File: src/rtl/colour_pkg.sv
`default_nettype none
// +-------------------------------------------------------------------------+
// | colour_pkg: shared types and pixel decode helpers for the colour path   |
// | Rev 1.0                                                                 |
// +-------------------------------------------------------------------------+
package colour_pkg;

  typedef enum logic [1:0] {
    MODE0 = 2'd0,
    MODE1 = 2'd1,
    MODE2 = 2'd2,
    MODE3 = 2'd3
  } mode_t;

  localparam int PEN_W = 4;

  // Pen index of the leftmost pixel still held in the shift register.
  function automatic logic [PEN_W-1:0] pen_decode(input mode_t mode, input logic [7:0] s);
    logic [PEN_W-1:0] pen;
    case (mode)
      MODE0:   pen = {s[1], s[5], s[3], s[7]};
      MODE2:   pen = {3'b000, s[7]};
      default: pen = {2'b00, s[3], s[7]};
    endcase
    return pen;
  endfunction

  function automatic logic [2:0] pix_shift_ticks(input mode_t mode);
    logic [2:0] ticks;
    case (mode)
      MODE0:   ticks = 3'd4;
      MODE2:   ticks = 3'd1;
      default: ticks = 3'd2;
    endcase
    return ticks;
  endfunction

endpackage
`default_nettype wire

File: src/rtl/colour_palette_rf.sv
`default_nettype none
// +-------------------------------------------------------------------------+
// | colour_palette_rf: PEN_COUNT+1 entry palette, 1 write + 1 sync read     |
// | with write bypass; readback port under PALETTE_READBACK_EN. Rev 1.0     |
// +-------------------------------------------------------------------------+
module colour_palette_rf #(
  parameter int PEN_COUNT = 16,
  parameter int COLOUR_W  = 5,
  parameter int PAL_AW    = 5
) (
  input  logic                CLK_n,
  input  logic                RESET_n,
  input  logic                i_we,
  input  logic [PAL_AW-1:0]   i_waddr,
  input  logic [COLOUR_W-1:0] i_wdata,
  input  logic [PAL_AW-1:0]   i_raddr,
`ifdef PALETTE_READBACK_EN
  input  logic                i_re,
  output logic [COLOUR_W-1:0] o_rb_data,
`endif
  output logic [COLOUR_W-1:0] o_rdata
);

  localparam int                ENTRIES = PEN_COUNT + 1;
  localparam logic [PAL_AW-1:0] C_LAST  = PAL_AW'(PEN_COUNT);

  logic [COLOUR_W-1:0] r_pal [ENTRIES];
  logic                w_wr_ok;
  logic                w_rd_hit;
  logic [COLOUR_W-1:0] w_rd_val;

  assign w_wr_ok  = i_we && (i_waddr <= C_LAST);
  assign w_rd_hit = w_wr_ok && (i_waddr == i_raddr);
  assign w_rd_val = (i_raddr <= C_LAST) ? r_pal[i_raddr] : '0;

  always_ff @(posedge CLK_n or negedge RESET_n) begin
    if (!RESET_n) begin
      for (int i = 0; i < ENTRIES; i++) r_pal[i] <= '0;
    end else if (w_wr_ok) begin
      r_pal[i_waddr] <= i_wdata;
    end
  end

  always_ff @(posedge CLK_n or negedge RESET_n) begin
    if (!RESET_n) o_rdata <= '0;
    else          o_rdata <= w_rd_hit ? i_wdata : w_rd_val;
  end

`ifdef PALETTE_READBACK_EN
  logic w_rb_hit;
  logic [COLOUR_W-1:0] w_rb_val;

  assign w_rb_hit = w_wr_ok && (i_waddr == i_raddr);
  assign w_rb_val = (i_raddr <= C_LAST) ? r_pal[i_raddr] : '0;

  always_ff @(posedge CLK_n or negedge RESET_n) begin
    if (!RESET_n)  o_rb_data <= '0;
    else if (i_re) o_rb_data <= w_rb_hit ? i_wdata : w_rb_val;
  end
`endif

endmodule
`default_nettype wire

File: src/rtl/colour_pixel_pipe.sv
`default_nettype none
// +-------------------------------------------------------------------------+
// | colour_pixel_pipe: byte shifter -> pen decode -> palette -> colour reg  |
// | Optional PALETTE_READBACK_EN adds PAL_RE/PAL_RDATA. Rev 1.0             |
// +-------------------------------------------------------------------------+
import colour_pkg::*;

module colour_pixel_pipe #(
  parameter int PEN_COUNT = 16,
  parameter int COLOUR_W  = 5,
  parameter int PAL_AW    = 5
) (
  input  logic                CLK_n,
  input  logic                RESET_n,
  input  logic                PIX_CE,
  input  logic                LOAD,
  input  logic [7:0]          VDATA,
  input  logic [1:0]          MODE,
  input  logic                DISPEN,
  input  logic                BORDER_EN,
  input  logic                CKEEP,
  input  logic                PAL_WE,
  input  logic [PAL_AW-1:0]   PAL_ADDR,
  input  logic [COLOUR_W-1:0] PAL_WDATA,
`ifdef PALETTE_READBACK_EN
  input  logic                PAL_RE,
  output logic [COLOUR_W-1:0] PAL_RDATA,
`endif
  output logic [COLOUR_W-1:0] COLOUR,
  output logic [3:0]          PEN_OUT
);

  localparam int                PEN_BITS      = (PEN_COUNT > 1) ? $clog2(PEN_COUNT) : 1;
  localparam logic [PEN_W-1:0]  C_PEN_MASK    = PEN_W'((1 << PEN_BITS) - 1);
  localparam logic [PAL_AW-1:0] C_BORDER_ADDR = PAL_AW'(PEN_COUNT);

  logic [7:0]          r_shreg;
  mode_t               r_mode;
  logic [2:0]          r_tick;
  logic [2:0]          w_tick_inc;
  logic [2:0]          w_pix_mask;
  logic                w_boundary;
  logic [PEN_W-1:0]    w_pen;
  logic [PAL_AW-1:0]   w_rd_addr;
  logic [COLOUR_W-1:0] w_pal_rdata;

  logic                r_dispen_s2;
  logic                r_border_s2;
  logic                r_ckeep_s2;
  logic [PEN_W-1:0]    r_pen_s2;

  assign w_tick_inc = r_tick + 3'd1;
  assign w_pix_mask = pix_shift_ticks(r_mode) - 3'd1;
  assign w_boundary = (w_tick_inc & w_pix_mask) == 3'd0;

  // Tick 7 is the last pixel slot of a byte; a further tick without LOAD is an underrun.
  always_ff @(posedge CLK_n or negedge RESET_n) begin
    if (!RESET_n) begin
      r_shreg <= '0;
      r_mode  <= MODE0;
      r_tick  <= '0;
    end else if (PIX_CE) begin
      if (LOAD) begin
        r_shreg <= VDATA;
        r_mode  <= mode_t'(MODE);
        r_tick  <= '0;
      end else if (r_tick == 3'd7) begin
        r_shreg <= '0;
      end else begin
        r_tick <= w_tick_inc;
        if (w_boundary) r_shreg <= {r_shreg[6:0], 1'b0};
      end
    end
  end

  assign w_pen     = pen_decode(r_mode, r_shreg) & C_PEN_MASK;
  assign w_rd_addr = BORDER_EN ? C_BORDER_ADDR : PAL_AW'(w_pen);

  colour_palette_rf #(
    .PEN_COUNT (PEN_COUNT),
    .COLOUR_W  (COLOUR_W),
    .PAL_AW    (PAL_AW)
  ) u_palette (
    .CLK_n     (CLK_n),
    .RESET_n   (RESET_n),
    .i_we      (PAL_WE),
    .i_waddr   (PAL_ADDR),
    .i_wdata   (PAL_WDATA),
    .i_raddr   (w_rd_addr),
`ifdef PALETTE_READBACK_EN
    .i_re      (PAL_RE),
    .o_rb_data (PAL_RDATA),
`endif
    .o_rdata   (w_pal_rdata)
  );

  always_ff @(posedge CLK_n or negedge RESET_n) begin
    if (!RESET_n) begin
      r_dispen_s2 <= 1'b0;
      r_border_s2 <= 1'b0;
      r_ckeep_s2  <= 1'b0;
      r_pen_s2    <= '0;
    end else begin
      r_dispen_s2 <= DISPEN;
      r_border_s2 <= BORDER_EN;
      r_ckeep_s2  <= CKEEP;
      r_pen_s2    <= w_pen;
    end
  end

  // The palette read already selected the border entry, so border and display share it.
  always_ff @(posedge CLK_n or negedge RESET_n) begin
    if (!RESET_n) begin
      COLOUR  <= '0;
      PEN_OUT <= '0;
    end else begin
      PEN_OUT <= r_pen_s2;
      if (!r_ckeep_s2) COLOUR <= (r_border_s2 || r_dispen_s2) ? w_pal_rdata : '0;
    end
  end

endmodule
`default_nettype wire

File: config.mk
export PLATFORM = ihp-sg13g2
export DESIGN_NAME = colour_pixel_pipe
export DESIGN_NICKNAME = d
export VERILOG_FILES = /design/src/rtl/colour_pkg.sv /design/src/rtl/colour_palette_rf.sv /design/src/rtl/colour_pixel_pipe.sv
export SDC_FILE = /design/constraint.sdc
export NUM_CORES = 1
export LEC_CHECK = 0
export ABC_AREA = 1
export BUFFER_PORTS_ARGS = -buffer_cell sg13g2_buf_2
export CAP_MARGIN = 20
export CORE_MARGIN = 22
export CORE_UTILIZATION = 45
export DETAILED_ROUTE_END_ITERATION = 10
export PLACE_DENSITY = 0.68
export SYNTH_ARGS = -nofsm -noshare
export SYNTH_HDL_FRONTEND = slang
export SYNTH_SLANG_ARGS = --single-unit
File: constraint.sdc
create_clock -name CLK_n -period 1.77 [get_ports CLK_n]
set_clock_uncertainty 0.2 [all_clocks]
set_input_delay 0.0885 -clock CLK_n [delete_from_list [all_inputs] [get_ports CLK_n]]
set_output_delay 0.0885 -clock CLK_n [all_outputs]
set_load 0.01 [all_outputs]
==> results of run 1 <==
==> cells by family after synthesis <==
| kind of cell | count (synthesis) |
|---|---|
| AND/OR/NAND/NOR | 344 |
| AO/OA/AOI/OAI | 131 |
| flip-flops | 119 |
| buffers and inverters | 92 |
| XOR/XNOR | 5 |
| multiplexers | 1 |
==> synth_stat cells (3+ instances only) <==
cell type	count	area (um^2)
nand2b_1	43	390.1
xnor2_1	5	72.58
nand2_2	10	108.9
buf_1	28	203.2
nand3_1	32	290.3
buf_4	3	43.55
a22oi_1	8	86.79
dfrbpq_1	119	5830
buf_8	7	165.1
o21ai_1	83	753.0
nor2_1	76	551.6
nor2_2	5	54.43
nor2b_1	14	127.0
a21oi_1	40	362.9
nor2b_2	9	114.3
nand2_1	147	1067
inv_1	45	244.9
==> metrics by stage <==
stage	hold WS [ns]	total power (uW)	TNS [ns]	util [%]
finish	0.05558	9471	0	58.43
global route	0.05972	9800	-0.02672	58.43
CTS	0.004832	9464	0	58.29
detailed placement	-0.01713	5610	0	47.91
global placement	-0.01760	5572	0	47.91
floorplan	-0.07927	5270	0	-
==> worst reg2reg max path: cells and delay by family (launching register included) <==
kind	cells	stage delay, ns
AND/OR/NAND/NOR	6	0.59
XOR/XNOR	1	0.14
flip-flops	1	0.23
buffers and inverters	1	0.41
==> per-layer routing <==
layer / GRT usage [%] / share of wire (%) / vias to the layer above
Metal3: 12.68 / 44 / 158
Metal2: 19.98 / 52 / 2528
Metal5: 0 / 0 / -
Metal4: 0.06803 / 3.9 / 0
Metal1: - / - / 2684
==> state kept, by name, indices dropped and copies added (netlist names) <==
signal	flops
PEN_OUT	4
r_dispen_s2	1
r_pen_s2	4
COLOUR	5
u_palette.r_pal	85
r_border_s2	1
r_shreg	8
r_ckeep_s2	1
u_palette.o_rdata	5
r_tick	3
r_mode	2
==> final cells by class <==
cell class | instances | share of cell area (%)
repair buffers | 170 | 13.17
multi-input cells | 481 | 30.27
clock buffers | 49 | 11.05
inverters | 50 | 2.319
clock inverters | 9 | 0.3599
flip-flops and latches | 119 | 42.84
==> power by group <==
group          total, uW  switching, uW  internal, uW
Combinational       1150            625           528
Sequential          4560            206          4360
Clock               3760           1070          2690
Total               9470           1900          7570
==> repair_timing <==
| action | in CTS | in global routing |
|---|---|---|
| hold buffers | 53 | 0 |
| setup endpoints to repair | 0 | 7 |
| resized for setup | 0 | 8 |
| endpoints found under the hold margin | 94 | 0 |
| setup buffers | 0 | 5 |
==> worst max path at each step <==
stage | endpoint | depth (start not counted)
2_1_floorplan | u_palette.o_rdata[1] | 12
3_3_place_gp | u_palette.o_rdata[0] | 12
3_5_place_dp | u_palette.o_rdata[4] | 10
4_1_cts | u_palette.r_pal[35] | 9
5_1_grt | u_palette.r_pal[25] | 9
6_report | u_palette.r_pal[35] | 9
==> impl_results.md, run 1 <==
* Num Clock Sinks at between 100 and 150
* WP data required at about 1.8 ns
* Final net count at about 900
* Core ar. at 0.02330 mm^2
* Post-Syn Area at between 0.01 and 0.015 mm^2
* Final Hold Viols at 0
* Clock insertion delay at the later pin of the skew report at 0.37 ns
* WL Metal3 at around 10000 um
* Critical path class: in -> reg
* Critical path peak fanout at 4
* TritonCTS buffer count at 49
* Antenna-violating nets left at 0
* Design area at between 0.01 and 0.015 mm^2
* Synth Instances at ~690
* Compound-Gate Fraction of Synth Area at approximately 11%
* Critical Path Start: PAL_ADDR[4]
* Area growth, synth to finish at 26.53%
* Synthesized area per cell at approximately 16 um^2
* Metal2 wire length at 11910 um
* Leakage at about 0.7 uW
* Fillers at 1194
* Slack of the worst reg-to-reg path at about 0.10 ns
* Commonest non-fill, non-tap cell in the layout: nand2_1
* Post-synth cell types at 29
* Hold Crit Depth at 0
* TAP cells at 0
* Vias in the first global route at 5427
* Crit path max-delay family: buffers and inverters
* Xor/xnor cell area share of the yosys netlist at 0.6746%
* Final cell count without fillers at between 800 and 900
* Routed wire length at approximately 23000 um
* Final setup margin at between 0.03 and 0.04 ns
* Die ar. at 0.03945 mm^2
* Worst setup SP type: primary input
* Placer Congestion at between 0.5 and 0.6
* HP Class: reg -> reg
* Crit share post-route at between 90% and 100%
* Slew @ Worst Pin at around 0.30 ns
* Share of cells above drive strength 1 at between 10 and 15%
* DR pass1 iterations at 4
* Die height at 198.6 um
* Initial Util at a little under half
* Final HPWL DP at between 15000 and 20000 um
* Vias/cell at 6.116
* R2R Path End: u_palette.o_rdata[0]
* First-pass GRT wire length at roughly 36000 um
* Yosys reg bits at 119
* I/O Buffers at 36
* Synth warn at 1
* Maximum clock frequency at 577.6 MHz
* Placed cell count at around 760
* Critical Path Sink Type: flop
* Multiplexer share of the synthesized area at less than 1%
* Setup-failing EPs final at 0
* Slew margin rel. at approximately 90%
* Diodes inserted at 0
* Pins over their slew limit at 0
* Row count at 40
* Initial antenna violation count at 0
* Gr usage total at under 10%
* Min Tclk post-route at approximately 1.7 ns
* Mapped Nets at 720
* Seq/Total Area, Yosys at 54.18%
* Max-fanout violation count at 1
* Main combinational cell family by area after synthesis: simple AND/OR/NAND/NOR gates
* CTS tree: done
* Routed wire per std cell at 26.20 um
* Post-Place Worst Slack at around 0.17 ns
* Register area at just under 0.006 mm^2
* Placed inst area at ~0.011 mm^2
* Failing checks: fanout limit
* Worst r2r src: r_mode[1]
* Crit-path max cell delay at 0.40 ns
* Clk root buf: buf_8
* Worst r2r path cells at 8
* CP Buf/Inv Count at 5
* I/O pin cnt at 37
* Worst EP arrival at 1.78 ns
* Crit-path slowest cell: dlygate4sd3_1
* CP dominant cell by count: dlygate4sd3_1
* Multi-input gate area at approximately 0.004 mm^2
* H-tree Lvls at 5
* Deepest clock path buffer count at 3
* Iteration-0 DRC Markers at ~330
* Hold wc startpoint: r_shreg[7]
* DR DRC count at 0
* Worst VDD drop at 11.23 mV
* Commonest non-fill, non-tap cells in the layout: nand2_1 (144), dfrbpq_1 (118), o21ai_1 (83), buf_1 (77), nor2_1 (75)
* Total grt overflow at 0
* Max-cap violations at 0
* Largest net degree at the start of global routing at 17
* Post-synthesis simple-gate area fraction at about a quarter
* Die width at between 150 and 200 um
* Clk pin slew, worst setup/hold paths at about 0.02 ns
* Cells along the critical path: buf_2 > dlygate4sd3_1 > inv_1 > nand4_1 > nor2b_2 > nand2_2 > dlygate4sd3_1 > o21ai_1 > dlygate4sd3_1
* Metal4 WL at around 890 um
* Hold EP: r_pen_s2[0]
* Via Count at ~5400
* RSZ-0062 raised after global routing: yes
* Main flop type after synthesis: dfrbpq_1
* Status: finished with violations
* PD cells at approximately 700 mW/mm^2
Power figures use the tool's default switching activity.
==> run 2, diff against run 1 <==
Settings changed: CORE_MARGIN 22 to 20, CORE_UTILIZATION 45 to 60, PLACE_DENSITY 0.68 to 0.86.
Clock period 1.77 ns to 1.8 ns, I/O delays scaled along.
==> impl_results.md, run 2 (synthesis gave the netlist of run 1 again) <==
* Final HPWL DP at 15230 um (-7.7%)
* Slack of the worst reg-to-reg path at 0.1 ns (about the same)
* WL Metal3 at 9072 um (-11%)
* Worst EP arrival at 1.81 ns (+0.03 ns)
* DR pass1 iterations at 5 (+1)
* Clk root buf: buf_4
* Area growth, synth to finish at 18.70%
* Num Clock Sinks at 119 (unchanged)
* Crit path max-delay family: simple AND/OR/NAND/NOR gates
* R2R Path End: u_palette.o_rdata[4]
* I/O pin cnt at 37 (unchanged)
* Number of flip-flops in the largest register at 85 (unchanged)
* Critical path class: reg -> reg
* Status: finished with violations
* Final TNS setup at 0 ns (unchanged)
* Vias in the first global route at 5277 (-2.8%)
* WP data required at 1.90 ns (+0.08 ns)
* Crit-path max cell delay at 0.24 ns (-0.16 ns)
* Iteration-0 DRC Markers at 417 (+26%)
* DR top layer: Metal5
* Routed wire per std cell at 27.77 um (+6.0%)
* Metal4 WL at 2582 um (+190%)
* Top flop regs: u_palette.r_pal: 85 flops, r_shreg: 8 flops
* Setup-failing EPs final at 0 (unchanged)
* Placed cell count at 761 (-0.39%)
* Deepest clock path buffer count at 3 (unchanged)
* Critical path endpoint: u_palette.o_rdata[4]
* Crit share post-route at 94.67%
* PD cells at 610.4 mW/mm^2 (-12%)
* Failing checks: hold timing, fanout limit
* Post-CTS Setup Inserts at 0 (unchanged)
* Max-cap violations at 0 (unchanged)
* Core ar. at 0.01715 mm^2 (-26%)
* Clk pin slew, worst setup/hold paths at 0.04 ns (+0.02 ns)
* Worst r2r path cells at 13 (+5)
* CTS tree: done
* Crit-path slowest cell: dfrbpq_1
* Die ar. at 0.03024 mm^2 (-23%)
* Worst VDD drop at 8.248 mV (-27%)
* Final cell count without fillers at 864 (-1.6%)
* RSZ-0062 raised after global routing: no
* Max-fanout violation count at 1 (unchanged)
* TAP cells at 0 (unchanged)
* Placer Congestion at 0.4990 (-5.1%)
* Slew margin rel. at 86.65% (-1.3 points)
* Antenna-violating nets left at 0 (unchanged)
* Die width at 173.9 um (-12%)
* Initial antenna violation count at 0 (unchanged)
* Cells along the critical path: inv_4 > nand2_2 > nand3_1 > buf_2 > buf_2 > buf_1 > nand2b_1 > nand3_1 > nand2_1 > nand3_1 > nand2_2 > nor2b_2 > nor2b_2
* Vias/cell at 6.472 (+5.8%)
* Gr usage total at 10.74% (+2.8 points)
* First-pass GRT wire length at 37220 um (+3.5%)
* Critical path peak fanout at 8 (+4)
* Worst hold slack at -0.002239 ns (-0.05782 ns)
* Critical Path Sink Type: flop
* Via Count at 5592 (+4.1%)
* Largest net degree at the start of global routing at 17 (unchanged)
* Final Hold Viols at 1 (+1)
* Commonest non-fill, non-tap cell in the layout: nand2_1
* Worst setup SP type: flop
* I/O Buffers at 36 (unchanged)
* Largest Register: u_palette.r_pal
* Worst r2r src: r_mode[0]
* H-tree Lvls at 5 (unchanged)
* HP Class: reg -> reg
* TritonCTS buffer count at 49 (unchanged)
* Commonest non-fill, non-tap cells in the layout: nand2_1 (147), dfrbpq_1 (119), o21ai_1 (83), nor2_1 (76), buf_1 (69)
* CP Buf/Inv Count at 4 (-1)
* Diodes inserted at 0 (unchanged)
* Slew @ Worst Pin at 0.3347 ns (+0.03313 ns)
* Leakage at 0.3788 uW (-47%)
* Critical path depth at 13 (+4)
* Share of cells above drive strength 1 at 14.24% (-0.68 points)
* Final net count at 885 (-1.6%)
* Pins over their slew limit at 0 (unchanged)
* Total grt overflow at 0 (unchanged)
* CP dominant cell by count: nand3_1
* Row count at 34 (-15%)
* Clock insertion delay at the later pin of the skew report at 0.43 ns (+0.06 ns)
* Min Tclk post-route at 1.704 ns
* Total Power at 7796 uW (-18%)
* Critical Path Start: r_mode[0]
* DR DRC count at 0 (unchanged)
* Post-CTS sizing at 0 (unchanged)
* Die height at 173.9 um (-12%)
* Maximum clock frequency at 586.9 MHz
* Routed wire length at 23990 um (+4.3%)
* Metal2 wire length at 12210 um (+2.5%)
* Initial Util at 62.74% (+17 points)
==> run 2: cell count changes in the layout (fill, tap and decap cells not counted), moves of 3 or more <==
cell,previous run,this run
buf_1,77,69
nand2_2,13,10
nand2_1,144,147
buf_4,1,35
buf_16,16,0
buf_8,34,16
dlygate4sd3_1,51,45
==> run 2: timing repair <==
| item | in CTS | in global routing |
|---|---|---|
| endpoints found under the hold margin | 131 | 0 |
| hold buffers | 46 | 0 |
| endpoints found under the setup margin | 0 | 3 |
==> run 2: worst min-delay path by stage <==
stage,from,to,slack (ns),depth (start not counted)
2_1_floorplan,BORDER_EN,r_border_s2,-0.08,0
3_3_place_gp,CKEEP,r_ckeep_s2,-0.02,1
3_5_place_dp,CKEEP,r_ckeep_s2,-0.02,1
4_1_cts,r_pen_s2[1],PEN_OUT[1],0.0006,0
5_1_grt,r_pen_s2[1],PEN_OUT[1],0.005,0
6_report,r_pen_s2[1],PEN_OUT[1],-0.002,0
==> run 2: cell type report <==
cell class	instances	area, um^2
clock buffer	49	856.4
clock inverter	9	48.99
fill	676	4378
inverter	50	315.7
multi-input combinational	481	4093
sequential	119	5830
timing repair buffer	156	1628
==> run 2: per-stage QoR <==
stage	util (%)	cell area [um^2]	setup slack, ns	hold slack (ns)
final	74.47	12770	0.09599	-0.002239
after CTS	74.57	12790	0.09110	0.0005638
after floorplan	-	10760	0.5032	-0.07777
after global placement	64.91	11130	0.2249	-0.01867
after detailed placement	64.91	11130	0.1968	-0.01882
after global routing	74.47	12770	0.01448	0.004576
==> run 2: power by group <==
group          switching [uW]  internal (uW)
Clock                     860           1330
Sequential                215           4270
Combinational             627            490
==> run 2: layer usage <==
layer   GRT usage (%)  vias up
Metal5              0        -
Metal3          14.52      360
Metal1              -     2640
Metal2          29.09     2576
Metal4          1.264       16
==> run 3, diff against run 2 <==
==> constraint.sdc (replaced) <==
create_clock -name CLK_n -period 1.8 [get_ports CLK_n]
set_clock_uncertainty 0.2 [all_clocks]
set_input_delay 0.18 -clock CLK_n [delete_from_list [all_inputs] [get_ports CLK_n]]
set_output_delay 0.18 -clock CLK_n [all_outputs]
set_load 0.01 [all_outputs]
==> impl_results.md, run 3 (synthesis gave the netlist of run 1 again) <==
* HP Class: reg -> reg
* Max-fanout violation count at 1 (unchanged)
* Post-layout util at 74.46% (about the same)
* Final cell count without fillers at 862 (-0.23%)
* Slew margin rel. at 84.17% (-2.5 points)
* Pins over their slew limit at 0 (unchanged)
* Clk pin slew, worst setup/hold paths at 0.04 ns (about the same)
* Initial Util at 62.74% (unchanged)
* DR pass1 iterations at 5 (unchanged)
* CTS tree: done
* Routed wire length at 24940 um (+3.9%)
* Crit share post-route at 94.80% (+0.14 points)
* WP data required at 1.90 ns (about the same)
* Worst r2r path cells at 6 (-7)
* Share of cells above drive strength 1 at 14.39% (+0.15 points)
* DR DRC count at 0 (unchanged)
* Via Count at 5730 (+2.5%)
* TAP cells at 0 (unchanged)
* Critical path peak fanout at 4 (-4)
* Min Tclk post-route at 1.706 ns (+0.002446 ns)
* Critical Path Sink Type: flop
* Iteration-0 DRC Markers at 446 (+7.0%)
* Max-cap violations at 0 (unchanged)
* TritonCTS buffer count at 49 (unchanged)
* Post-Place Worst Slack at 0.1782 ns (-0.01863 ns)
* First-pass GRT wire length at 36500 um (-1.9%)
* Slew @ Worst Pin at 0.3970 ns (+0.06226 ns)
* Worst VDD drop at 9.440 mV (+14%)
* Core ar. at 0.01715 mm^2 (unchanged)
* Critical path class: in -> reg
* Slack of the worst reg-to-reg path at 0.14 ns (+0.04 ns)
* Largest Register: u_palette.r_pal
* Register area at 0.005830 mm^2 (unchanged)
* Setup-failing EPs final at 0 (unchanged)
* Total grt overflow at 0 (unchanged)
* I/O Buffers at 36 (unchanged)
* Gr usage total at 10.59% (-0.15 points)
* Worst EP arrival at 1.81 ns (about the same)
* Commonest non-fill, non-tap cell in the layout: nand2_1
* Placed cell count at 755 (-0.79%)
* Diodes inserted at 0 (unchanged)
* I/O pin cnt at 37 (unchanged)
* Largest net degree at the start of global routing at 17 (unchanged)
* Row count at 34 (unchanged)
* Area growth, synth to finish at 18.68% (about the same)
* Worst setup SP type: primary input
* Hold wc startpoint: r_pen_s2[1]
* Die ar. at 0.03024 mm^2 (unchanged)
* Antenna-violating nets left at 0 (unchanged)
* Number of flip-flops in the largest register at 85 (unchanged)
* Die height at 173.9 um (unchanged)
* Hold EP: PEN_OUT[1]
* Leakage at 0.3723 uW (-1.7%)
* Clock insertion delay at the later pin of the skew report at 0.43 ns (about the same)
* Maximum clock frequency at 586.0 MHz (-0.14%)
* Commonest non-fill, non-tap cells in the layout: nand2_1 (147), dfrbpq_1 (119), o21ai_1 (83), nor2_1 (75), buf_1 (67)
* Final TNS setup at 0 ns (unchanged)
* Top flop regs: u_palette.r_pal: 85 flops, r_shreg: 8 flops
* Deepest clock path buffer count at 3 (unchanged)
* PD cells at 615.1 mW/mm^2 (+0.76%)
* Initial antenna violation count at 0 (unchanged)
* Num Clock Sinks at 119 (unchanged)
* Hold Crit Depth at 0 (unchanged)
* RSZ-0062 raised after global routing: no
* Vias in the first global route at 5415 (+2.6%)
* Fillers at 715 (+5.8%)
* Final Hold Viols at 0 (-1)
* Worst r2r src: r_tick[0]
* Failing checks: fanout limit
* H-tree Lvls at 5 (unchanged)
* Final setup margin at 0.09354 ns (-0.002446 ns)
* Multi-input gate area at 0.004097 mm^2 (about the same)
* Final HPWL DP at 15700 um (+3.1%)
* Vias/cell at 6.647 (+2.7%)
* Routed wire per std cell at 28.93 um (+4.2%)
* Clk root buf: buf_4
* Status: finished with violations
* Die width at 173.9 um (unchanged)
* Final net count at 883 (-0.23%)
* R2R Path End: r_shreg[3]
* Placer Congestion at 0.5065 (+1.5%)
[run 3: cell types whose count changed in the layout (fill, tap and decap cells not counted)]
cell	delta
buf_8	+1
nor2_2	+1
buf_1	-2
buf_4	-1
nor2_1	-1
[run 3: area by class of cell]
class                   count  share of cell area [%]
repair buffers            154                   12.70
inverters                  50                   2.472
flip-flops and latches    119                   45.65
clock inverters             9                  0.3836
multi-input cells         481                   32.08
clock buffers              49                   6.706
[run 3: power by group]
part           internal, uW  switching [uW]  total (uW)
registers              4270             235        4510
logic                   510             658        1170
clock network          1330             847        2180
[run 3: timing repair]
item,CTS,global route
setup buffers,0,4
hold endpoints to repair,70,2
endpoints found under the setup margin,0,2
gates resized for setup,0,1
hold buffers,43,2
[run 3: worst max-delay path: stages]
cell and delay, ns:
dlygate4sd3_1 0.34, buf_2 0.10, inv_1 0.08, nor2_2 0.10, dlygate4sd3_1 0.43, nand2_1 0.08
dlygate4sd3_1 0.41, o21ai_1 0.09
[run 3: layer usage]
metal	vias to the layer above	wire length (um)	global-route usage (%)
Metal2	2679	12560	27.91
Metal5	-	62	0
Metal3	402	9427	14.79
Metal1	2641	-	-
Metal4	8	2883	1.398
[run 3: stage by stage]
step,area [um^2],power [uW],hold slack [ns]
after floorplan,10760,5182,-0.01642
after global placement,11100,5439,-0.01500
after detailed placement,11100,5496,-0.01173
after CTS,12700,7694,0.001457
after global routing,12770,8117,0.007283
final,12770,7854,0.004033
[run 3: how the worst max path moves through the flow]
| stage | from | end |
|---|---|---|
| 2_1_floorplan | r_mode[0] | u_palette.o_rdata[1] |
| 3_3_place_gp | BORDER_EN | u_palette.o_rdata[3] |
| 3_5_place_dp | BORDER_EN | u_palette.o_rdata[1] |
| 4_1_cts | PAL_ADDR[0] | u_palette.r_pal[79] |
| 5_1_grt | r_tick[0] | r_shreg[3] |
| 6_report | PAL_ADDR[0] | u_palette.r_pal[79] |
